This run uses the IHP SG13G2 PDK with a modified .lib file. The gates' delay, capacitance and power values were changed, so the results differ from those of the original IHP SG13G2. The other PDK files (.lef, .gds, wire RC) are unchanged.

`src/rtl/port_rx_fwd_fsm_pkg.sv`:
```
// Shared definitions for the port RX forwarding stage: port count, PCC field layout,
// PCC codes, MAC field position and the FSM state encoding.
package port_rx_fwd_fsm_pkg;

    localparam int unsigned NUM_PORTS = 4;

    // PCC field sits in the top PRW_PCC bits of every port data word.
    localparam int unsigned PRW_PCC  = 3;
    localparam int unsigned PRW_DATA = 64 - PRW_PCC;

    typedef logic [PRW_PCC-1:0] pcc_t;

    // One flag per bit so a single-word packet is SOP|EOP.
    localparam int unsigned PCC_SOP_BIT = 0;
    localparam int unsigned PCC_EOP_BIT = 1;
    localparam int unsigned PCC_BAD_BIT = 2;

    localparam pcc_t PCC_DATA   = 3'b000;
    localparam pcc_t PCC_SOP    = 3'b001;
    localparam pcc_t PCC_EOP    = 3'b010;
    localparam pcc_t PCC_BADEOP = 3'b110;

    localparam int unsigned MAC_LO = 0;
    localparam int unsigned MAC_W  = 48;

    typedef enum logic [5:0] {
        s_idle = 6'b000001,
        s_req  = 6'b000010,
        s_resp = 6'b000100,
        s_fli  = 6'b001000,
        s_pass = 6'b010000,
        s_drop = 6'b100000
    } state_t;

endpackage

```
`src/rtl/port_rx_out_reg.sv`:
```
// One-entry srdy/drdy registered output stage; full-rate pass-through when the sink is ready.
module port_rx_out_reg #(
    parameter int unsigned width = 64
) (
    input  logic             clk,
    input  logic             reset,
    input  logic [width-1:0] in_data,
    input  logic             in_srdy,
    output logic             in_drdy,
    output logic [width-1:0] out_data,
    output logic             out_srdy,
    input  logic             out_drdy
);

    assign in_drdy = ~out_srdy | out_drdy;

    always_ff @(posedge clk or posedge reset) begin
        if (reset) begin
            out_data <= '0;
            out_srdy <= 1'b0;
        end else if (in_srdy && in_drdy) begin
            out_data <= in_data;
            out_srdy <= 1'b1;
        end else if (out_drdy) begin
            out_srdy <= 1'b0;
        end
    end

endmodule

```
`src/rtl/port_rx_fwd_fsm.sv`:
```
// Per-port ingress stage: lookup on SOP dst MAC, present vector, then forward or drain the packet.
// Statistics counters are built only when PORT_RX_STATS_EN is defined.
module port_rx_fwd_fsm
    import port_rx_fwd_fsm_pkg::*;
#(
    parameter int unsigned pdp_sz  = 64,
    parameter int unsigned portnum = 0,
    parameter int unsigned cnt_sz  = 32
) (
    input  logic                 clk,
    input  logic                 reset,
    input  logic [pdp_sz-1:0]    prx_data,
    input  logic                 prx_srdy,
    output logic                 prx_drdy,
    output logic [47:0]          lreq_dst,
    output logic                 lreq_srdy,
    input  logic                 lreq_drdy,
    input  logic [NUM_PORTS-1:0] lres_vec,
    input  logic                 lres_srdy,
    output logic                 lres_drdy,
    output logic [NUM_PORTS-1:0] lfli_data,
    output logic                 lfli_srdy,
    input  logic                 lfli_drdy,
    output logic [pdp_sz-1:0]    lprx_data,
    output logic                 lprx_srdy,
    input  logic                 lprx_drdy,
    output logic [cnt_sz-1:0]    stat_fwd,
    output logic [cnt_sz-1:0]    stat_drop,
    output logic [cnt_sz-1:0]    stat_bad
);

    localparam int unsigned PCC_LO = pdp_sz - PRW_PCC;
    localparam logic [NUM_PORTS-1:0] self_mask = ~(NUM_PORTS'(1) << portnum);

    state_t               state;
    logic                 rx_sop;
    logic                 rx_eop;
    logic                 rx_xfer;
    logic                 out_in_drdy;
    logic                 out_in_srdy;
    logic [NUM_PORTS-1:0] masked_vec;

    assign rx_sop     = prx_data[PCC_LO + PCC_SOP_BIT];
    assign rx_eop     = prx_data[PCC_LO + PCC_EOP_BIT];
    assign masked_vec = lres_vec & self_mask;

    assign lreq_srdy = (state == s_req);
    assign lres_drdy = (state == s_resp);
    assign lfli_srdy = (state == s_fli);

    // Idle consumes only stray words; the SOP word is peeked and held for s_pass.
    assign prx_drdy = ~reset & (((state == s_idle) & prx_srdy & ~rx_sop) |
                                ((state == s_pass) & out_in_drdy) |
                                (state == s_drop));
    assign rx_xfer     = prx_srdy & prx_drdy;
    assign out_in_srdy = (state == s_pass) & prx_srdy;

    always_ff @(posedge clk or posedge reset) begin
        if (reset) begin
            state     <= s_idle;
            lreq_dst  <= '0;
            lfli_data <= '0;
        end else begin
            unique case (state)
                s_idle: begin
                    if (prx_srdy && rx_sop) begin
                        lreq_dst <= prx_data[MAC_LO +: MAC_W];
                        state    <= s_req;
                    end
                end
                s_req: begin
                    if (lreq_drdy) state <= s_resp;
                end
                s_resp: begin
                    if (lres_srdy) begin
                        lfli_data <= masked_vec;
                        state     <= (masked_vec != '0) ? s_fli : s_drop;
                    end
                end
                s_fli: begin
                    if (lfli_drdy) state <= s_pass;
                end
                s_pass, s_drop: begin
                    if (rx_xfer && rx_eop) state <= s_idle;
                end
                default: state <= s_idle;
            endcase
        end
    end

    port_rx_out_reg #(.width(pdp_sz)) u_out_reg (
        .clk      (clk),
        .reset    (reset),
        .in_data  (prx_data),
        .in_srdy  (out_in_srdy),
        .in_drdy  (out_in_drdy),
        .out_data (lprx_data),
        .out_srdy (lprx_srdy),
        .out_drdy (lprx_drdy)
    );

`ifdef PORT_RX_STATS_EN
    logic rx_bad;
    logic fwd_inc;
    logic drop_inc;
    logic bad_inc;

    assign rx_bad   = prx_data[PCC_LO + PCC_BAD_BIT];
    assign fwd_inc  = (state == s_pass) & rx_xfer & rx_eop & ~rx_bad;
    assign drop_inc = (state == s_drop) & rx_xfer & rx_eop;
    assign bad_inc  = ((state == s_pass) & rx_xfer & rx_eop & rx_bad) |
                      ((state == s_idle) & rx_xfer);

    // Saturating counters.
    always_ff @(posedge clk or posedge reset) begin
        if (reset) begin
            stat_fwd  <= '0;
            stat_drop <= '0;
            stat_bad  <= '0;
        end else begin
            if (fwd_inc  && (stat_fwd  != '1)) stat_fwd  <= stat_fwd  + cnt_sz'(1);
            if (drop_inc && (stat_drop != '1)) stat_drop <= stat_drop + cnt_sz'(1);
            if (bad_inc  && (stat_bad  != '1)) stat_bad  <= stat_bad  + cnt_sz'(1);
        end
    end
`else
    assign stat_fwd  = '0;
    assign stat_drop = '0;
    assign stat_bad  = '0;
`endif

endmodule

```
`config.mk`:
```
export PLATFORM = ihp-sg13g2
export DESIGN_NAME = port_rx_fwd_fsm
export DESIGN_NICKNAME = d
export VERILOG_FILES = /design/src/rtl/port_rx_fwd_fsm_pkg.sv /design/src/rtl/port_rx_out_reg.sv /design/src/rtl/port_rx_fwd_fsm.sv
export SDC_FILE = /design/constraint.sdc
export NUM_CORES = 1
export LEC_CHECK = 0
export ABC_AREA = 1
export BUFFER_PORTS_ARGS = -buffer_cell sg13g2_buf_2
export CORE_ASPECT_RATIO = 0.5
export CORE_MARGIN = 22
export CORE_UTILIZATION = 45
export DETAILED_ROUTE_END_ITERATION = 10
export LIB_FILES = /design/modified/sg13g2_stdcell_typ_1p20V_25C.lib
export PLACE_DENSITY = 0.9
export SETUP_SLACK_MARGIN = 0.02
export SLEW_MARGIN = 10
export SYNTH_ARGS = -nofsm -noshare
export SYNTH_HDL_FRONTEND = slang
export SYNTH_SLANG_ARGS = --single-unit
```
`constraint.sdc`:
```
create_clock -name clk -period 3.13 [get_ports clk]
set_input_delay 0.939 -clock clk [delete_from_list [all_inputs] [get_ports clk]]
set_output_delay 0.939 -clock clk [all_outputs]
set_load 0.01 [all_outputs]
```
`ihp-sg13g2_excerpts/config.mk`:
```
# Some lines of ihp-sg13g2/config.mk
# The design's config.mk overrides what is set with ?=.
export DONT_USE_CELLS += \
sg13g2_lgcp_1 \
sg13g2_sighold \
sg13g2_slgcp_1 \
sg13g2_dfrbp_2
export IO_PLACER_V ?= Metal2
export IO_PLACER_H ?= Metal3
export MIN_ROUTING_LAYER    ?= Metal2
export MAX_ROUTING_LAYER    ?= Metal5
```
`ihp-sg13g2_excerpts/tech.lef`:
```
# Some lines of ihp-sg13g2/lef/sg13g2_tech.lef
LAYER Metal2
  TYPE ROUTING ;
  DIRECTION VERTICAL ;
  PITCH 0.48 ;
  WIDTH 0.20 ;
END Metal2
LAYER Metal3
  TYPE ROUTING ;
  DIRECTION HORIZONTAL ;
  PITCH 0.42 ;
  WIDTH 0.20 ;
END Metal3
LAYER Metal4
  TYPE ROUTING ;
  DIRECTION VERTICAL ;
  PITCH 0.48 ;
  WIDTH 0.20 ;
END Metal4
LAYER Metal5
  TYPE ROUTING ;
  DIRECTION HORIZONTAL ;
  PITCH 0.42 ;
  WIDTH 0.20 ;
END Metal5
# Some lines of ihp-sg13g2/lef/sg13g2_stdcell.lef
SITE CoreSite
  CLASS CORE ;
  SIZE 0.48 BY 3.78 ;
END CoreSite
```
`ihp-sg13g2_excerpts/setRC.tcl`:
```
# Some lines of ihp-sg13g2/setRC.tcl
# Resistance in kohm and capacitance in pF, per um of wire. Final timing uses extracted values instead.
set_layer_rc -layer Metal2 -resistance 2.53519E-03 -capacitance 1.69121E-04
set_layer_rc -layer Metal3 -resistance 1.54329E-03 -capacitance 1.82832E-04
set_layer_rc -layer Metal4 -resistance 6.31424E-04 -capacitance 1.66454E-04
set_layer_rc -layer Metal5 -resistance 6.84051E-04 -capacitance 8.57431E-05
set_wire_rc -signal -resistance 2.07259E-03 -capacitance 1.73072E-04
set_wire_rc -clock -resistance 2.48603E-03 -capacitance 1.44812E-04
```
`ihp-sg13g2_excerpts/modified/cells.lib`:
```
/* Modified .lib (not the original IHP SG13G2 values) */
/* Excerpt of the modified library that the flow read. Cells: for some kinds of gate, the type with
   the most instances after synthesis of the first run. Some cells of the worst setup path after
   synthesis of the first run are included. Delay tables are given for some arcs of that path, cut
   to the rows and columns near its slews and loads. The other tables are samples, cut to their
   first index points. Other cells, attributes and tables are omitted. */
/* /design/modified/sg13g2_stdcell_typ_1p20V_25C.lib (modified) */
library (sg13g2_stdcell_typ_1p20V_25C) {
  delay_model : table_lookup;
  capacitive_load_unit (1,pf);
  leakage_power_unit : "1pW";
  time_unit : "1ns";
  voltage_unit : "1V";
  input_threshold_pct_fall : 50;
  input_threshold_pct_rise : 50;
  nom_voltage : 1.2;
  output_threshold_pct_fall : 50;
  output_threshold_pct_rise : 50;
  slew_lower_threshold_pct_fall : 20;
  slew_lower_threshold_pct_rise : 20;
  slew_upper_threshold_pct_fall : 80;
  slew_upper_threshold_pct_rise : 80;
  power_lut_template (POWER_7x7ds1) {
    variable_1 : input_transition_time;
    variable_2 : total_output_net_capacitance;
  }
  lu_table_template (TIMING_DELAY_7x7ds1) {
    variable_1 : input_net_transition;
    variable_2 : total_output_net_capacitance;
  }
  power_lut_template (passive_POWER_7x1ds1) {
    variable_1 : input_transition_time;
  }
  cell (sg13g2_a21oi_1) {
    area : 9.072;
    cell_leakage_power : 106.464;
    pin (Y) {
      direction : "output";
      function : "!((A1*A2)+B1)";
      timing () {
        related_pin : "A1";
        timing_sense : negative_unate;
        timing_type : combinational;
        cell_rise (TIMING_DELAY_7x7ds1) {
          index_1 ("0.0186, 0.0966");
          index_2 ("0.001, 0.0234, 0.039");
          values ( \
            "0.0304916, 0.116157, 0.174678", \
            "0.0472211, 0.137255, 0.196052" \
          );
        }
      }
      internal_power () {
        related_pin : "B1";
        rise_power (POWER_7x7ds1) {
          index_1 ("0.0186, 0.0966, 0.174");
          index_2 ("0.001, 0.0234");
          values ( \
            "0.00244731, 0.00293559", \
            "0.00238244, 0.00266401", \
            "0.00255049, 0.00258047" \
          );
        }
      }
    }
    pin (A1) {
      direction : "input";
      capacitance : 0.00373726;
    }
    pin (A2) {
      direction : "input";
      capacitance : 0.00378137;
    }
    pin (B1) {
      direction : "input";
      capacitance : 0.00356908;
    }
  }
  cell (sg13g2_and2_1) {
    area : 9.072;
    cell_leakage_power : 72.9333;
    pin (X) {
      direction : "output";
      function : "(A*B)";
      timing () {
        related_pin : "A";
        timing_sense : positive_unate;
        timing_type : combinational;
        cell_rise (TIMING_DELAY_7x7ds1) {
          index_1 ("0.0186, 0.0966, 0.174");
          index_2 ("0.001, 0.0234, 0.039");
          values ( \
            "0.0437563, 0.0891541, 0.117998", \
            "0.0650016, 0.111042, 0.139836", \
            "0.0789433, 0.125529, 0.154472" \
          );
        }
      }
    }
    pin (A) {
      direction : "input";
      capacitance : 0.00294937;
    }
    pin (B) {
      direction : "input";
      capacitance : 0.0029419;
    }
  }
  cell (sg13g2_buf_1) {
    area : 7.2576;
    cell_leakage_power : 63.9839;
    pin (X) {
      direction : "output";
      function : "A";
      timing () {
        related_pin : "A";
        timing_sense : positive_unate;
        timing_type : combinational;
        cell_rise (TIMING_DELAY_7x7ds1) {
          index_1 ("0.0186, 0.0966");
          index_2 ("0.001, 0.0234");
          values ( \
            "0.0318086, 0.0738016", \
            "0.0531036, 0.0955059" \
          );
        }
      }
    }
    pin (A) {
      direction : "input";
      capacitance : 0.00310084;
    }
  }
  cell (sg13g2_dfrbpq_1) {
    area : 48.9888;
    cell_leakage_power : 321.625;
    pin (Q) {
      direction : "output";
      function : "IQ";
      timing () {
        related_pin : "CLK";
        timing_sense : non_unate;
        timing_type : rising_edge;
        cell_rise (TIMING_DELAY_7x7ds1) {
          index_1 ("0.0186, 0.0966, 0.174");
          index_2 ("0.001, 0.0234");
          values ( \
            "0.101603, 0.144011", \
            "0.126024, 0.168806", \
            "0.142709, 0.185413" \
          );
        }
      }
    }
    pin (CLK) {
      direction : "input";
      capacitance : 0.00329592;
      internal_power () {
        rise_power (passive_POWER_7x1ds1) {
          index_1 ("0.0186, 0.0966, 0.174");
          values ( \
            "0.0115991, 0.0111935, 0.0112212" \
          );
        }
      }
    }
    pin (D) {
      direction : "input";
      capacitance : 0.00168935;
    }
    pin (RESET_B) {
      direction : "input";
      capacitance : 0.00605313;
    }
    ff (IQ,IQN) {
      clear : "RESET_B'";
      clocked_on : "CLK";
      next_state : "D";
    }
  }
  cell (sg13g2_inv_1) {
    area : 5.4432;
    cell_leakage_power : 44.1022;
    pin (Y) {
      direction : "output";
      function : "!(A)";
      timing () {
        related_pin : "A";
        timing_sense : negative_unate;
        timing_type : combinational;
        cell_rise (TIMING_DELAY_7x7ds1) {
          index_1 ("0.0186, 0.0966");
          index_2 ("0.001, 0.0234, 0.039");
          values ( \
            "0.013984, 0.0577299, 0.0871332", \
            "0.0270867, 0.0866177, 0.117193" \
          );
        }
      }
    }
    pin (A) {
      direction : "input";
      capacitance : 0.00338359;
    }
  }
  cell (sg13g2_mux2_1) {
    area : 18.144;
    cell_leakage_power : 246.339;
    pin (X) {
      direction : "output";
      function : "(!S*A0)+(S*A1)";
      timing () {
        related_pin : "A0";
        timing_sense : positive_unate;
        timing_type : combinational;
        cell_rise (TIMING_DELAY_7x7ds1) {
          index_1 ("0.0186, 0.0966");
          index_2 ("0.001, 0.0234, 0.039");
          values ( \
            "0.0769849, 0.1458, 0.189055", \
            "0.111591, 0.18073, 0.22408" \
          );
        }
      }
    }
    pin (A0) {
      direction : "input";
      capacitance : 0.00258591;
    }
    pin (A1) {
      direction : "input";
      capacitance : 0.00268269;
    }
    pin (S) {
      direction : "input";
      capacitance : 0.00469679;
    }
  }
  cell (sg13g2_nand2_1) {
    area : 7.2576;
    cell_leakage_power : 72.3086;
    pin (Y) {
      direction : "output";
      function : "!(A*B)";
      timing () {
        related_pin : "A";
        timing_sense : negative_unate;
        timing_type : combinational;
        cell_fall (TIMING_DELAY_7x7ds1) {
          index_1 ("0.0186, 0.0966, 0.174");
          index_2 ("0.001, 0.0234, 0.039");
          values ( \
            "0.0262299, 0.108004, 0.163458", \
            "0.0460501, 0.144071, 0.200254", \
            "0.0572222, 0.175042, 0.235065" \
          );
        }
      }
    }
    pin (A) {
      direction : "input";
      capacitance : 0.00337654;
    }
    pin (B) {
      direction : "input";
      capacitance : 0.0034844;
    }
  }
  cell (sg13g2_nor2_1) {
    area : 7.2576;
    cell_leakage_power : 45.6079;
    pin (Y) {
      direction : "output";
      function : "!(A+B)";
      timing () {
        related_pin : "B";
        timing_sense : negative_unate;
        timing_type : combinational;
        cell_rise (TIMING_DELAY_7x7ds1) {
          index_1 ("0.0186, 0.0966");
          index_2 ("0.001, 0.0234");
          values ( \
            "0.0209118, 0.0990516", \
            "0.0344078, 0.119881" \
          );
        }
      }
      internal_power () {
        related_pin : "B";
        rise_power (POWER_7x7ds1) {
          index_1 ("0.0186, 0.0966, 0.174");
          index_2 ("0.001, 0.0234, 0.039");
          values ( \
            "0.00246908, 0.0029309, 0.00293367", \
            "0.00237688, 0.00265092, 0.00269018", \
            "0.0025472, 0.00262647, 0.00264752" \
          );
        }
      }
    }
    pin (A) {
      direction : "input";
      capacitance : 0.00307109;
    }
    pin (B) {
      direction : "input";
      capacitance : 0.00294825;
    }
  }
  cell (sg13g2_nor3_1) {
    area : 9.072;
    pin (Y) {
      direction : "output";
      function : "!(A+B+C)";
      timing () {
        related_pin : "B";
        timing_sense : negative_unate;
        timing_type : combinational;
        cell_rise (TIMING_DELAY_7x7ds1) {
          index_1 ("0.0186, 0.0966, 0.174");
          index_2 ("0.001, 0.0234");
          values ( \
            "0.042084, 0.159397", \
            "0.0569249, 0.176347", \
            "0.0663296, 0.191828" \
          );
        }
        cell_fall (TIMING_DELAY_7x7ds1) {
          index_1 ("0.0186, 0.0966, 0.174");
          index_2 ("0.001, 0.0234");
          values ( \
            "0.0161425, 0.0453183", \
            "0.0327629, 0.0728149", \
            "0.0421177, 0.093636" \
          );
        }
      }
    }
    pin (A) {
      direction : "input";
      capacitance : 0.00304109;
    }
    pin (B) {
      direction : "input";
      capacitance : 0.00305248;
    }
    pin (C) {
      direction : "input";
      capacitance : 0.00292775;
    }
  }
  cell (sg13g2_o21ai_1) {
    area : 9.072;
    cell_leakage_power : 89.9144;
    pin (Y) {
      direction : "output";
      function : "!((A1+A2)*B1)";
      timing () {
        related_pin : "A1";
        timing_sense : negative_unate;
        timing_type : combinational;
        cell_rise (TIMING_DELAY_7x7ds1) {
          index_1 ("0.0186, 0.0966");
          index_2 ("0.001, 0.0234");
          values ( \
            "0.0394365, 0.13194", \
            "0.0562555, 0.151059" \
          );
        }
      }
    }
    pin (A1) {
      direction : "input";
      capacitance : 0.00367499;
    }
    pin (A2) {
      direction : "input";
      capacitance : 0.00364125;
    }
    pin (B1) {
      direction : "input";
      capacitance : 0.0034985;
    }
  }
  cell (sg13g2_tielo) {
    area : 7.2576;
    cell_leakage_power : 52.0632;
    pin (L_LO) {
      direction : "output";
      function : "0";
    }
  }
}
```
(results with the modified .lib)
# After elaboration in Yosys (flattened, before gate mapping)
# Cells that the tools add are included.
[classes] eq_ne=11 n_mux=9 n_bitwise=12 n_reduce_logical=9
[ops] cell="$mux W6" count=6
[ops] cell="$pmux W6 S5" count=1
[ops] cell="$and A1 B1 Y1" count=6
[ops] cell="$eq A6 B1 Y1 const B" count=1
[ops] cell="$eq A6 B2 Y1 const B" count=1
[ops] cell="$eq A6 B3 Y1 const B" count=1
[ops] cell="$eq A6 B4 Y1 const B" count=1
[ops] cell="$eq A6 B5 Y1 const B" count=1
[ops] cell="$eq A6 B6 Y1 const B" count=1
[ops] cell="$ne A2 B1 Y1 const B" count=3
[ops] cell="$reduce_and A5 Y1" count=1
[ops] cell="$ne A2 B2 Y1 const B" count=2
[ops] cell="$reduce_and A2 Y1" count=2
[ops] cell="$reduce_bool A4 Y1" count=1
[ops] cell="$logic_and A1 B1 Y1" count=3
[ops] cell="$not A1 Y1" count=3
[ops] cell="$or A1 B1 Y1" count=3
[ops] cell="$mux W1" count=2
[ops] cell="$reduce_bool A2 Y1" count=1
[ops] cell="$reduce_or A2 Y1" count=1
[word_totals] register_bits=122 inputBits=75 output_inout_bits=217 wordCells=46

# Longest topological paths before layout
# Gate-level depths: netlist of the first run.
[depth] word_depth=10 ltp_mapped=10 ltp_nobuf=10

# By module
# A second synthesis of the first run with hierarchy kept.
[unflattened] hier_cells=634 hier_area_um2=11367.2
[by_module_without_submodules] module="port_rx_out_reg" n_inst=1 cells_per_inst=349 area_per_inst_um2=6138.1 seq_area_each_um2=3184.3
[by_module_without_submodules] module="port_rx_fwd_fsm" n_inst=1 cells_per_inst=285 area_per_inst_um2=5229.1 seq_area_each_um2=2792.4

# Least setup slack after synthesis of the first run
# No wires, ideal clock.
[synth_path] path_kind="input to output" start="input prx_data[61]" end="output prx_drdy" arrival_time_ps=1138 t_required_ps=2191 setup_slack_ps=1053 cell_stages=5 n_path_buf=0 path_cell_list="inv_1 -> nand2_1 -> nor3_1 -> nor3_1 -> nor2_1"
[synth_via] elab_chain_len=5
[synth_rtl] element="start: declaration" line_no="port_rx_fwd_fsm.sv:12" source="input logic [pdp_sz-1:0] prx_data,"
[synth_rtl] element="$not A1 Y1" line_no="port_rx_fwd_fsm.sv:52" source="assign prx_drdy = ~reset & (((state == s_idle) & prx_srdy & ~rx_sop) |"
[synth_rtl] element="$and A1 B1 Y1" line_no="port_rx_fwd_fsm.sv:52"
[synth_rtl] element="$or A1 B1 Y1" line_no="port_rx_fwd_fsm.sv:52"
[synth_rtl] element="$or A1 B1 Y1" line_no="port_rx_fwd_fsm.sv:53" source="((state == s_pass) & out_in_drdy) |"
[synth_rtl] element="$and A1 B1 Y1" line_no="port_rx_fwd_fsm.sv:52"
[synth_rtl] element="end: declaration" line_no="port_rx_fwd_fsm.sv:14" source="output logic prx_drdy,"
# No other way between the ends.

# Worst setup path after layout of the first run
# Same ends and word-level chain as after synthesis.

# Use of the excerpt's cells after synthesis of the first run
[synth_cell_usage] cell_type="dfrbpq_1" count=122 total_area_um2=5976.6
[synth_cell_usage] cell_type="nor2_1" count=109 total_area_um2=791.1
[synth_cell_usage] cell_type="a21oi_1" count=101 total_area_um2=916.3
[synth_cell_usage] cell_type="buf_1" count=97 total_area_um2=704.0
[synth_cell_usage] cell_type="inv_1" count=65 total_area_um2=353.8
[synth_cell_usage] cell_type="mux2_1" count=17 total_area_um2=308.4
[synth_cell_usage] cell_type="nor3_1" count=12 total_area_um2=108.9
[synth_cell_usage] cell_type="nand2_1" count=8 total_area_um2=58.1
[synth_cell_usage] cell_type="and2_1" count=2 total_area_um2=18.1
[synth_cell_usage] cell_type="o21ai_1" count=1 total_area_um2=9.1
[synth_cell_usage] cell_type="tielo" count=1 total_area_um2=7.3
[synth_cell_usage] cell_type="other types (10)" count=47 total_area_um2=598.8
[synth_cell_usage] cell_type="all cells" count=582 total_area_um2=9850.4

# Cell delays on the worst setup path before layout of the first run
# No wires, ideal clock.
[synth_launch] path_kind="input to output" input_arrival_ns=0.9390
[synth_path_arcs] cell_type="inv_1" arc="A to Y" edge_in_out="fall to rise" input_transition_ns=0.0000 fanout=3 output_load_pF=0.0095 arc_delay_ns=0.0260
[synth_path_arcs] cell_type="nand2_1" arc="A to Y" edge_in_out="rise to fall" input_transition_ns=0.0291 fanout=1 output_load_pF=0.0031 arc_delay_ns=0.0366
[synth_path_arcs] cell_type="nor3_1" arc="B to Y" edge_in_out="fall to rise" input_transition_ns=0.0279 fanout=1 output_load_pF=0.0030 arc_delay_ns=0.0546
[synth_path_arcs] cell_type="nor3_1" arc="B to Y" edge_in_out="rise to fall" input_transition_ns=0.0479 fanout=2 output_load_pF=0.0057 arc_delay_ns=0.0294
[synth_path_arcs] cell_type="nor2_1" arc="B to Y" edge_in_out="fall to rise" input_transition_ns=0.0208 fanout=1 output_load_pF=0.0100 arc_delay_ns=0.0528
[synth_capture] arrival_time_ns=1.1384 t_required_ns=2.1910 setup_slack_ns=1.0526

(results with the modified .lib)
==> results of run 1 <==
metal layers:
| layer | track usage | share of wire | vias up |
|---|---|---|---|
| Metal1 | - | - | 2288 |
| Metal4 | 0.0128 | 0.062 | 0 |
| Metal5 | 0 | 0 | - |
| Metal2 | 0.265 | 0.62 | 2178 |
| Metal3 | 0.101 | 0.32 | 146 |
stage by stage:
| step | setup slack [ps] | total power [mW] | instance area (um2) |
|---|---|---|---|
| final | 936 | 8.12 | 13100 |
| after global routing | 897 | 8.41 | 13100 |
| after CTS | 930 | 8.15 | 13100 |
| after detailed placement | 944 | 5.27 | 11600 |
| after global placement | 958 | 5.17 | 11600 |
| after floorplan | 464 | 4.32 | 10500 |
path summary, 6_finish.rpt:
| path | slack [ps] | end | from | cells after the start |
|---|---|---|---|---|
| setup / recovery | 940 | prx_drdy | prx_data[61] | 7 |
| hold / removal | 190 | u_out_reg.out_data[12] | u_out_reg.out_data[12] | 2 |
| setup reg to reg | 2020 | u_out_reg.out_data[39] | state[5] | 11 |
| hold reg to reg | 190 | u_out_reg.out_data[12] | u_out_reg.out_data[12] | 2 |
| max in group asynchronous | 1600 | u_out_reg.out_data[21] | reset | 6 |
| min in group asynchronous | 890 | u_out_reg.out_srdy | reset | 2 |
sequential cells by signal, indices dropped and copies added (netlist names):
register and count:
lreq_dst 48, u_out_reg.out_srdy 1, u_out_reg.out_data 64, state 6, lfli_data 3
cells by family after synthesis:
| group | after synthesis |
|---|---|
| flops | 122 |
| compound gates | 102 |
| mux | 17 |
| other cells | 1 |
| buf+inv | 187 |
| simple gates | 153 |
layout make-up:
class	count	area, um2
Clock buffer	49	1500
Timing Repair Buffer	242	2110
Multi-Input combinational cell	272	2450
Tie cell	97	704
Clock inverter	6	32.7
Inverter	67	368
Fill cell	1009	8170
Sequential cell	122	5980
cells in the final DEF (no fill, tap or decap), drive strengths merged:
master and count:
buf 291, dfrbpq 122, nor2 113, a21oi 101
tielo 97, inv 73, mux2 17, nor3 14
nor2b 12, nand2 10, and2 2, nand3 1
nor4 1, o21ai 1
critical path, stage by stage:
cell and delay [ps]:
sg13g2_buf_2 40, sg13g2_inv_1 40, sg13g2_nand2_1 40, sg13g2_nor3_1 60, sg13g2_nor3_1 40, sg13g2_nor2_1 40
sg13g2_buf_2 60
report_power, final:
group	total (mW)	switching, mW	internal (mW)
Clock	2.83	0.723	2.10
Combinational	1.74	0.897	0.846
Sequential	3.55	0.277	3.28
==> results_tabular.tex, run 1 <==
\begin{tabular}{lr}
\hline
Metric & Value \\
\hline
\multicolumn{2}{l}{\textbf{Status}} \\
\quad Run status & finished, violations left \\
\quad Violated checks & max-fanout violations \\
\multicolumn{2}{l}{\textbf{Synthesis}} \\
\quad Count of yosys warnings during synthesis & 1 \\
\quad Largest family of logic cells by synthesized area & buffers and inverters \\
\quad Flop and latch count out of synthesis & 122 \\
\quad Parity-gate share of the synthesized area counting xor and xnor cells & 0 \\
\quad Synthesized cell area & 9850 um2 \\
\quad Post-synthesis cell type with the largest combined area & sg13g2\_dfrbpq\_1 \\
\quad Most repeated cell in the gate-level netlist after synthesis & sg13g2\_dfrbpq\_1 \\
\quad Primary flip-flop cell chosen by synthesis mapping & sg13g2\_dfrbpq\_1 \\
\quad Fraction of synthesized cell area taken by the top area cell type & 0.607 \\
\quad Post-synthesis instance total & 582 \\
\quad Simple-gate portion of the synthesized area & 0.123 \\
\quad Most area-consuming cells after synthesis & sg13g2\_dfrbpq\_1 (61\%), sg13g2\_a21oi\_1 (9.3\%), sg13g2\_nor2\_1 (8.0\%) \\
\quad Most used standard cells in the synthesized netlist & sg13g2\_dfrbpq\_1 (122), sg13g2\_nor2\_1 (109), sg13g2\_a21oi\_1 (101) \\
\quad Post-synthesis compound-gate area fraction & 0.0939 \\
\quad Post-synth cell types & 21 \\
\quad Avg Cell Area, Syn & 16.9 um2 \\
\quad Multiplexer share of the synthesized area & 0.0313 \\
\quad Proportion of synthesized chip area in sequential cells & 0.607 \\
\multicolumn{2}{l}{\textbf{Finish}} \\
\quad Fraction of layout cells with a size suffix above 1 & 0.296 \\
\quad Count of antenna diodes in the layout & 0 \\
\quad Final-stage net count & 926 \\
\quad Cell Count, Final, Fillers Out & 855 \\
\quad Post-layout utilization of the core & 0.617 \\
\quad Synth-to-layout area growth & 33.4\% \\
\multicolumn{2}{l}{\textbf{STA}} \\
\quad Transition time at the pin with the least slew margin & 208 ps \\
\quad Period utilisation layout & 0.701 \\
\quad Number of max-slew violations in the final report & 0 \\
\quad Setup repair after global routing missed its margin & no \\
\quad Max-fanout violation count & 1 \\
\quad Total Neg Setup Slack & 0 ps \\
\quad Hold\_ws & 189 ps \\
\quad Final Critical Period & 2190 ps \\
\quad Final Setup Violations & 0 \\
\quad Clock Skews & 6.38 ps \\
\quad Maximum frequency from static timing analysis & 456 MHz \\
\quad Max\_slew headroom & 0.917 \\
\quad Final Hold Fails & 0 \\
\multicolumn{2}{l}{\textbf{Die}} \\
\quad Number of tap cells inserted & 0 \\
\quad Number of top-level pins & 292 \\
\quad Area inside the core boundary & 21,300 um2 \\
\quad Die area & 37,600 um2 \\
\quad Number of core rows & 27 \\
\quad Effective utilization at floorplan & 0.462 \\
\quad Die width & 253 um \\
\quad Vert. Die Dim & 149 um \\
\multicolumn{2}{l}{\textbf{Clocking}} \\
\quad Maximum count of clock buffers along a single path & 3 \\
\quad Number of hold buffers added after CTS & 0 \\
\quad Sink Count & 122 \\
\quad Count of cells resized by post-cts repair & 0 \\
\quad TritonCTS clock tree & built \\
\quad Inserted Clock Buffers & 49 \\
\quad Post-CTS Setup Inserts & 0 \\
\quad Clk root buf & sg13g2\_buf\_8 \\
\quad Number of H-tree levels & 5 \\
\quad Clk slew on worst S/H paths & 10 ps \\
\quad Clock latency on the worst-skew pair & 250 ps \\
\multicolumn{2}{l}{\textbf{Placed design}} \\
\quad Number of input and output port buffers inserted & 193 \\
\quad Cell total after placement & 800 \\
\quad Final Wtd Congestion & 0.595 \\
\quad Detailed placement HPWL & 20,300 um \\
\multicolumn{2}{l}{\textbf{Drt}} \\
\quad Routed Metal2 length & 16,100 um \\
\quad Number of search-and-repair iterations in the first detailed-routing pass & 4 \\
\quad Overall via count from detail\_route & 4,612 \\
\quad Metal3 routed wirelength & 8300 um \\
\quad Number of vias per cell & 5.39 \\
\quad DRC violations left & 0 \\
\quad Routed length per placed instance & 30.4 um \\
\quad Starting DRC count in detailed routing & 237 \\
\quad Wire length on Metal4 & 1600 um \\
\quad Routed wire length & 26,000 um \\
\quad Number of nets still failing antenna checks after routing & 0 \\
\multicolumn{2}{l}{\textbf{Job}} \\
\quad Max-cap violation count & 0 \\
\multicolumn{2}{l}{\textbf{Worst setup path}} \\
\quad Type of element launching the critical path & input port \\
\quad Type of element capturing the critical path & output pin \\
\quad Largest fanout of any net on the critical path & 3 \\
\quad Path type of the worst setup path & in -> out \\
\quad Worst path arrival time & 1250 ps \\
\quad Required time at the endpoint of the critical path & 2190 ps \\
\multicolumn{2}{l}{\textbf{Global route}} \\
\quad Number of antenna violations at the first check in global routing & 0 \\
\quad Overall global routing resource usage & 0.0886 \\
\quad First-pass GRT wire length & 37,200 um \\
\quad Maximum number of pins on one net before global-route repair & 17 \\
\quad Via count of the first global-routing pass & 4,753 \\
\quad Overflow left after global routing & 0 \\
\multicolumn{2}{l}{\textbf{Hold path}} \\
\quad Worst hold path type & reg -> reg \\
\multicolumn{2}{l}{\textbf{Power and ir drop}} \\
\quad Cell leakage power & 512 nW \\
\quad Peak supply drop & 5.07 mV \\
\quad PwrDens & 618 nW/um2 \\
\hline
\end{tabular}
No activity file was read; power rests on OpenSTA's default activity.
==> run 2, diff against run 1 <==
- clock period: 3.13 -> 2.1 ns (I/O delays scaled with it)
(results with the modified .lib)
==> run 2 against run 1 <==
The flow still finishes with violations (max-fanout violations). Cell count increased by 0.82%. Sequential share of layout area decreased by 0.19 points. Sequential power increased by 49%. Final area increased by 0.41%. Via count increased by 0.74%. Die area unchanged. First-iteration DRC count decreased by 6.3%. Critical path type unchanged.
==> results_tabular.tex, run 2 (synthesis gave the netlist of run 1 again) <==
\begin{tabular}{lr}
\hline
Metric & Value \\
\hline
\multicolumn{2}{l}{\textbf{Status}} \\
\quad Run status & finished, violations left (unchanged) \\
\quad Violated checks & max-fanout violations (unchanged) \\
\multicolumn{2}{l}{\textbf{Die}} \\
\quad Number of tap cells inserted & 0 (unchanged) \\
\quad Number of core rows & 27 (unchanged) \\
\quad Number of top-level pins & 292 (unchanged) \\
\quad Effective utilization at floorplan & 0.462 (unchanged) \\
\quad Area inside the core boundary & 21,300 um2 (unchanged) \\
\quad Die area & 37,600 um2 (unchanged) \\
\quad Die width & 253 um (unchanged) \\
\quad Vert. Die Dim & 149 um (unchanged) \\
\multicolumn{2}{l}{\textbf{Drt}} \\
\quad Number of search-and-repair iterations in the first detailed-routing pass & 4 (unchanged) \\
\quad Routed length per placed instance & 30.3 um (was 30.4 um) \\
\quad Routed wire length & 26,100 um (was 26,000 um) \\
\quad Starting DRC count in detailed routing & 222 (was 237) \\
\quad Number of vias per cell & 5.39 (about the same) \\
\quad Overall via count from detail\_route & 4,646 (was 4,612) \\
\quad DRC violations left & 0 (unchanged) \\
\quad Number of nets still failing antenna checks after routing & 0 (unchanged) \\
\multicolumn{2}{l}{\textbf{Clocking}} \\
\quad Inserted Clock Buffers & 49 (unchanged) \\
\quad Sink Count & 122 (unchanged) \\
\quad Post-CTS Setup Inserts & 0 (unchanged) \\
\quad Clk slew on worst S/H paths & 20 ps (was 10 ps) \\
\quad Maximum count of clock buffers along a single path & 3 (unchanged) \\
\quad Number of hold buffers added after CTS & 0 (unchanged) \\
\quad Clk root buf & sg13g2\_buf\_8 (unchanged) \\
\quad Count of cells resized by post-cts repair & 0 (unchanged) \\
\quad Number of H-tree levels & 5 (unchanged) \\
\quad Clock latency on the worst-skew pair & 250 ps (about the same) \\
\quad TritonCTS clock tree & built (unchanged) \\
\multicolumn{2}{l}{\textbf{Global route}} \\
\quad Overflow left after global routing & 0 (unchanged) \\
\quad First-pass GRT wire length & 37,700 um (was 37,200 um) \\
\quad Number of antenna violations at the first check in global routing & 0 (unchanged) \\
\quad Overall global routing resource usage & 0.0903 (was 0.0886) \\
\quad Maximum number of pins on one net before global-route repair & 17 (unchanged) \\
\quad Via count of the first global-routing pass & 4,742 (was 4,753) \\
\multicolumn{2}{l}{\textbf{Job}} \\
\quad Max-cap violation count & 0 (unchanged) \\
\multicolumn{2}{l}{\textbf{Finish}} \\
\quad Fraction of layout cells with a size suffix above 1 & 0.296 (about the same) \\
\quad Commonest cells after routing, fill and taps aside & sg13g2\_buf\_2 (194), sg13g2\_dfrbpq\_1 (122), sg13g2\_nor2\_1 (109) (was sg13g2\_buf\_2 (193), sg13g2\_dfrbpq\_1 (122), sg13g2\_nor2\_1 (109)) \\
\quad Top register by number of flip-flops & u\_out\_reg.out\_data (unchanged) \\
\quad Max FFs per register & 64 (unchanged) \\
\quad Storage element area & 5980 um2 (unchanged) \\
\quad Number of fillers in the final layout & 1,005 (was 1,009) \\
\quad Leading cell type in the layout, fill and taps excluded & sg13g2\_buf\_2 (unchanged) \\
\quad Count of antenna diodes in the layout & 0 (unchanged) \\
\quad Synth-to-layout area growth & 33.9\% (was 33.4\%) \\
\quad Final-stage net count & 933 (was 926) \\
\quad Largest registers in the final layout & u\_out\_reg.out\_data: 64 flops, lreq\_dst: 48 flops, state: 6 flops (unchanged) \\
\quad Multi-input gate area & 2450 um2 (unchanged) \\
\multicolumn{2}{l}{\textbf{STA}} \\
\quad Clock Skews & 5.21 ps (was 6.38 ps) \\
\quad Max-fanout violation count & 1 (unchanged) \\
\quad Setup repair after global routing missed its margin & no (unchanged) \\
\quad Period utilisation layout & 0.748 \\
\quad Final Hold Fails & 0 (unchanged) \\
\quad Maximum frequency from static timing analysis & 636 MHz \\
\quad Worst setup margin & 529 ps (was 936 ps) \\
\quad Total Neg Setup Slack & 0 ps (unchanged) \\
\quad Max\_slew headroom & 0.931 (was 0.917) \\
\quad Final Setup Violations & 0 (unchanged) \\
\quad Final Critical Period & 1570 ps \\
\quad Transition time at the pin with the least slew margin & 172 ps (was 208 ps) \\
\quad Number of max-slew violations in the final report & 0 (unchanged) \\
\multicolumn{2}{l}{\textbf{Hold path}} \\
\quad Number of stages on the worst hold path & 2 (unchanged) \\
\quad HP Start & lreq\_dst[47] (was u\_out\_reg.out\_data[12]) \\
\quad Worst min-delay path endpoint & lreq\_dst[47] (was u\_out\_reg.out\_data[12]) \\
\quad Worst hold path type & reg -> reg (unchanged) \\
\multicolumn{2}{l}{\textbf{Worst setup path}} \\
\quad Type of element capturing the critical path & output pin (unchanged) \\
\quad Path type of the worst setup path & in -> out (unchanged) \\
\quad Count of cells along the worst register-to-register path & 10 (was 11) \\
\quad Worst path arrival time & 940 ps (was 1250 ps) \\
\quad Startpoint of the most critical register-to-register path & state[2] (was state[5]) \\
\quad Endpoint of the worst register-to-register path & u\_out\_reg.out\_data[36] (was u\_out\_reg.out\_data[39]) \\
\quad Type of element launching the critical path & input port (unchanged) \\
\quad Required time at the endpoint of the critical path & 1470 ps (was 2190 ps) \\
\quad Register-to-register setup slack & 1090 ps (was 2020 ps) \\
\quad Largest fanout of any net on the critical path & 3 (unchanged) \\
\multicolumn{2}{l}{\textbf{Placed design}} \\
\quad Detailed placement HPWL & 20,800 um (was 20,300 um) \\
\quad Setup WS pre-CTS & 544 ps (was 944 ps) \\
\quad Number of input and output port buffers inserted & 193 (unchanged) \\
\quad Final Wtd Congestion & 0.588 (was 0.595) \\
\multicolumn{2}{l}{\textbf{Power and ir drop}} \\
\quad Peak supply drop & 10.8 mV (was 5.07 mV) \\
\quad PwrDens & 918 nW/um2 (was 618 nW/um2) \\
\quad Cell leakage power & 509 nW (was 512 nW) \\
\hline
\end{tabular}
-- run 2: cell types whose count changed in the layout (fill, tap and decap cells not counted) --
cell          previous run  this run
sg13g2_inv_1            71        70
sg13g2_buf_1            49        55
sg13g2_buf_2           193       194
sg13g2_inv_2             2         3
-- run 2: worst max path at each step --
stage | cells after the start | to | from | slack [ps]
after floorplan | 1 | lfli_data[1] | reset | 530
after global placement | 7 | prx_drdy | prx_data[61] | 540
after detailed placement | 7 | prx_drdy | prx_data[61] | 540
after CTS | 7 | prx_drdy | prx_data[61] | 530
after global routing | 7 | prx_drdy | prx_data[61] | 490
final | 7 | prx_drdy | prx_data[61] | 530
-- run 2: metrics by stage --
step           power [mW]  area (um2)   util  hold WS, ps  cells
6_report             12.1       13200  0.619          187    862
3_3_place_gp         7.73       11700  0.547          183    807
2_1_floorplan        6.43       10500      -          190    678
3_5_place_dp         7.86       11700  0.547          184    807
5_1_grt              12.6       13200  0.619          196    862
4_1_cts              12.1       13200  0.619          188    862
-- run 2: routing by layer --
metal / wire length, um / part of all wire / global-route usage / vias to the layer above
Metal1: - / - / - / 2299
Metal2: 16300 / 0.62 / 0.268 / 2175
Metal3: 8270 / 0.32 / 0.104 / 172
Metal4: 1550 / 0.059 / 0.0129 / 0
Metal5: 0 / 0 / 0 / -
-- run 2: layout make-up --
cell class                 count  area share
clock buffer                  49       0.114
clock inverter                 6     0.00248
inverter                      67      0.0281
multi-input combinational    272       0.186
sequential                   122       0.453
tie                           97      0.0534
timing repair buffer         249       0.164
-- run 2: critical path: stages --
cell and delay [ps]:
sg13g2_buf_2 40, sg13g2_inv_1 40, sg13g2_nand2_1 40, sg13g2_nor3_1 60, sg13g2_nor3_1 40, sg13g2_nor2_1 40
sg13g2_buf_2 50
-- run 2: power by group --
| part | switching (mW) | internal, mW |
|---|---|---|
| registers | 0.411 | 4.89 |
| logic | 1.33 | 1.27 |
| clock network | 1.08 | 3.14 |
| total | 2.82 | 9.29 |
==> run 3, diff against run 2 <==
- CORE_UTILIZATION: 45 -> 43
- clock period: 2.1 -> 1.4 ns (I/O delays scaled with it)
(results with the modified .lib)
==> run 3 against run 2 <==
The flow still finishes with violations (max-fanout violations). Largest cell class unchanged. Final area increased by 0.44%. Critical path type unchanged. Critical endpoint unchanged. Sequential power increased by 50%. Hold slack improved by 2.1 ps.
==> results_tabular.tex, run 3 (synthesis gave the netlist of run 1 again) <==
\begin{tabular}{lr}
\hline
Metric & Value \\
\hline
\multicolumn{2}{l}{\textbf{Worst setup path}} \\
\quad Beginning of the critical path & prx\_data[61] (unchanged) \\
\quad Required time at the endpoint of the critical path & 980 ps (was 1470 ps) \\
\quad Worst path arrival time & 780 ps (was 940 ps) \\
\quad Type of element capturing the critical path & output pin (unchanged) \\
\quad Path type of the worst setup path & in -> out (unchanged) \\
\quad Startpoint of the most critical register-to-register path & state[4] (was state[2]) \\
\quad Largest fanout of any net on the critical path & 3 (unchanged) \\
\quad Type of element launching the critical path & input port (unchanged) \\
\multicolumn{2}{l}{\textbf{Drt}} \\
\quad Number of vias per cell & 5.66 (was 5.39) \\
\quad Number of nets still failing antenna checks after routing & 0 (unchanged) \\
\quad Number of search-and-repair iterations in the first detailed-routing pass & 4 (unchanged) \\
\quad Metal3 routed wirelength & 8030 um (was 8270 um) \\
\quad DRC violations left & 0 (unchanged) \\
\quad Routed wire length & 27,200 um (was 26,100 um) \\
\quad Routed Metal2 length & 16,800 um (was 16,300 um) \\
\quad Routed length per placed instance & 31.4 um (was 30.3 um) \\
\quad Starting DRC count in detailed routing & 415 (was 222) \\
\quad Overall via count from detail\_route & 4,904 (was 4,646) \\
\quad Wire length on Metal4 & 2320 um (was 1550 um) \\
\multicolumn{2}{l}{\textbf{Power and ir drop}} \\
\quad Switching share of power & 0.236 (was 0.233) \\
\quad Part of the total power dissipated in the clock network & 0.347 (was 0.349) \\
\quad Peak supply drop & 18.2 mV (was 10.8 mV) \\
\quad Cell-internal power & 14.0 mW (was 9.29 mW) \\
\quad Cell leakage power & 586 nW (was 509 nW) \\
\quad Net load switching power & 4.31 mW (was 2.82 mW) \\
\quad Proportion of power drawn by combinational gates & 0.216 (was 0.214) \\
\quad Fraction of power consumed by sequential logic & 0.436 (was 0.437) \\
\quad PwrDens & 1380 nW/um2 (was 918 nW/um2) \\
\multicolumn{2}{l}{\textbf{Global route}} \\
\quad Maximum number of pins on one net before global-route repair & 17 (unchanged) \\
\quad Via count of the first global-routing pass & 4,817 (was 4,742) \\
\quad Overall global routing resource usage & 0.0894 (was 0.0903) \\
\quad Number of antenna violations at the first check in global routing & 0 (unchanged) \\
\quad Overflow left after global routing & 0 (unchanged) \\
\quad First-pass GRT wire length & 38,300 um (was 37,700 um) \\
\multicolumn{2}{l}{\textbf{STA}} \\
\quad Period utilisation layout & 0.856 \\
\quad Transition time at the pin with the least slew margin & 269 ps (was 172 ps) \\
\quad Total Neg Setup Slack & 0 ps (unchanged) \\
\quad Maximum frequency from static timing analysis & 835 MHz \\
\quad Final Critical Period & 1200 ps \\
\quad Clock Skews & 6.57 ps (was 5.21 ps) \\
\quad Setup repair after global routing missed its margin & no (unchanged) \\
\quad Final Setup Violations & 0 (unchanged) \\
\quad Final Hold Fails & 0 (unchanged) \\
\quad Max-fanout violation count & 1 (unchanged) \\
\quad Max\_slew headroom & 0.893 (was 0.931) \\
\quad Number of max-slew violations in the final report & 0 (unchanged) \\
\multicolumn{2}{l}{\textbf{Die}} \\
\quad Effective utilization at floorplan & 0.436 (was 0.462) \\
\quad Area inside the core boundary & 22,600 um2 (was 21,300 um2) \\
\quad Die area & 39,000 um2 (was 37,600 um2) \\
\quad Number of top-level pins & 292 (unchanged) \\
\quad Number of tap cells inserted & 0 (unchanged) \\
\quad Number of core rows & 28 (was 27) \\
\quad Die width & 258 um (was 253 um) \\
\quad Vert. Die Dim & 151 um (was 149 um) \\
\multicolumn{2}{l}{\textbf{Clocking}} \\
\quad Sink Count & 122 (unchanged) \\
\quad TritonCTS clock tree & built (unchanged) \\
\quad Clock latency on the worst-skew pair & 250 ps (about the same) \\
\quad Clk slew on worst S/H paths & 10 ps (was 20 ps) \\
\quad Number of H-tree levels & 5 (unchanged) \\
\quad Count of cells resized by post-cts repair & 0 (unchanged) \\
\quad Clk root buf & sg13g2\_buf\_8 (unchanged) \\
\quad Post-CTS Setup Inserts & 0 (unchanged) \\
\quad Inserted Clock Buffers & 49 (unchanged) \\
\quad Maximum count of clock buffers along a single path & 3 (unchanged) \\
\quad Number of hold buffers added after CTS & 0 (unchanged) \\
\multicolumn{2}{l}{\textbf{Finish}} \\
\quad Max FFs per register & 64 (unchanged) \\
\quad Area of all placed cells without fillers & 13,300 um2 (was 13,200 um2) \\
\quad Largest registers in the final layout & u\_out\_reg.out\_data: 64 flops, lreq\_dst: 48 flops, state: 6 flops (unchanged) \\
\quad Top register by number of flip-flops & u\_out\_reg.out\_data (unchanged) \\
\quad Fraction of layout cells with a size suffix above 1 & 0.300 (was 0.296) \\
\quad Final-stage net count & 937 (was 933) \\
\quad Synth-to-layout area growth & 34.5\% (was 33.9\%) \\
\quad Number of fillers in the final layout & 1,073 (was 1,005) \\
\quad Count of antenna diodes in the layout & 0 (unchanged) \\
\quad Leading cell type in the layout, fill and taps excluded & sg13g2\_buf\_2 (unchanged) \\
\quad Commonest cells after routing, fill and taps aside & sg13g2\_buf\_2 (197), sg13g2\_dfrbpq\_1 (122), sg13g2\_nor2\_1 (109) (was sg13g2\_buf\_2 (194), sg13g2\_dfrbpq\_1 (122), sg13g2\_nor2\_1 (109)) \\
\multicolumn{2}{l}{\textbf{Placed design}} \\
\quad Number of input and output port buffers inserted & 193 (unchanged) \\
\quad Placed standard-cell area & 11,700 um2 (about the same) \\
\quad Detailed placement HPWL & 20,900 um (was 20,800 um) \\
\quad Final Wtd Congestion & 0.568 (was 0.588) \\
\multicolumn{2}{l}{\textbf{Status}} \\
\quad Run status & finished, violations left (unchanged) \\
\quad Violated checks & max-fanout violations (unchanged) \\
\multicolumn{2}{l}{\textbf{Hold path}} \\
\quad Worst hold path type & reg -> reg (unchanged) \\
\quad HP Start & lreq\_dst[26] (was lreq\_dst[47]) \\
\multicolumn{2}{l}{\textbf{Job}} \\
\quad Max-cap violation count & 0 (unchanged) \\
\hline
\end{tabular}
==> run 3: changes by cell type in the layout (fill, tap and decap cells not counted), sizes merged <==
| cell | before | now |
|---|---|---|
| buf | 298 | 302 |
==> run 3: metrics by stage <==
stage                     power, mW  instances  worst slack [ps]  hold WS [ps]  utilization
after floorplan                9.64        678              40.7           190            -
after global placement         11.6        811               240           184        0.518
after detailed placement       11.8        811               226           184        0.518
after CTS                      18.3        866               205           189        0.586
after global routing           18.9        866               163           197        0.586
final                          18.3        866               202           189        0.586
==> run 3: final timing paths <==
| path | end | cells past startpoint | slack (ps) |
|---|---|---|---|
| max reg2reg | lreq_dst[42] | 9 | 440 |
| max in group asynchronous | u_out_reg.out_data[31] | 4 | 680 |
| min | lreq_dst[26] | 2 | 190 |
| min reg2reg | lreq_dst[26] | 2 | 190 |
| max | prx_drdy | 7 | 200 |
| min in group asynchronous | lreq_dst[47] | 3 | 460 |
==> run 3: per-layer routing <==
| metal | GRT usage | vias up | part of all wire |
|---|---|---|---|
| Metal1 | - | 2307 | - |
| Metal2 | 0.273 | 2343 | 0.62 |
| Metal4 | 0.0175 | 3 | 0.085 |
| Metal5 | 0 | - | 0.0011 |
| Metal3 | 0.0940 | 251 | 0.30 |
==> run 3: layout make-up <==
type | count | area (um2) | area share
Inverter | 67 | 370 | 0.0279
Tie cell | 97 | 704 | 0.0531
Clock buffer | 49 | 1500 | 0.113
Multi-Input combinational cell | 272 | 2450 | 0.185
Clock inverter | 6 | 32.7 | 0.00246
Sequential cell | 122 | 5980 | 0.451
Timing Repair Buffer | 253 | 2220 | 0.167
==> run 3: worst max-delay path, cell delays in order <==
cell	delay, ps
sg13g2_buf_2	40
sg13g2_inv_1	40
sg13g2_nand2_1	50
sg13g2_nor3_1	60
sg13g2_nor3_1	40
sg13g2_nor2_1	50
sg13g2_buf_2	70
==> run 3: power groups by stage <==
stage / Clock (mW) / Sequential [mW] / Combinational (mW)
floorplan: 0 / 8.12 / 1.52
global placement: 0 / 7.89 / 3.74
detailed placement: 0 / 7.95 / 3.89
CTS: 6.37 / 7.97 / 3.98
global route: 6.55 / 8.07 / 4.27
finish: 6.34 / 7.97 / 3.95
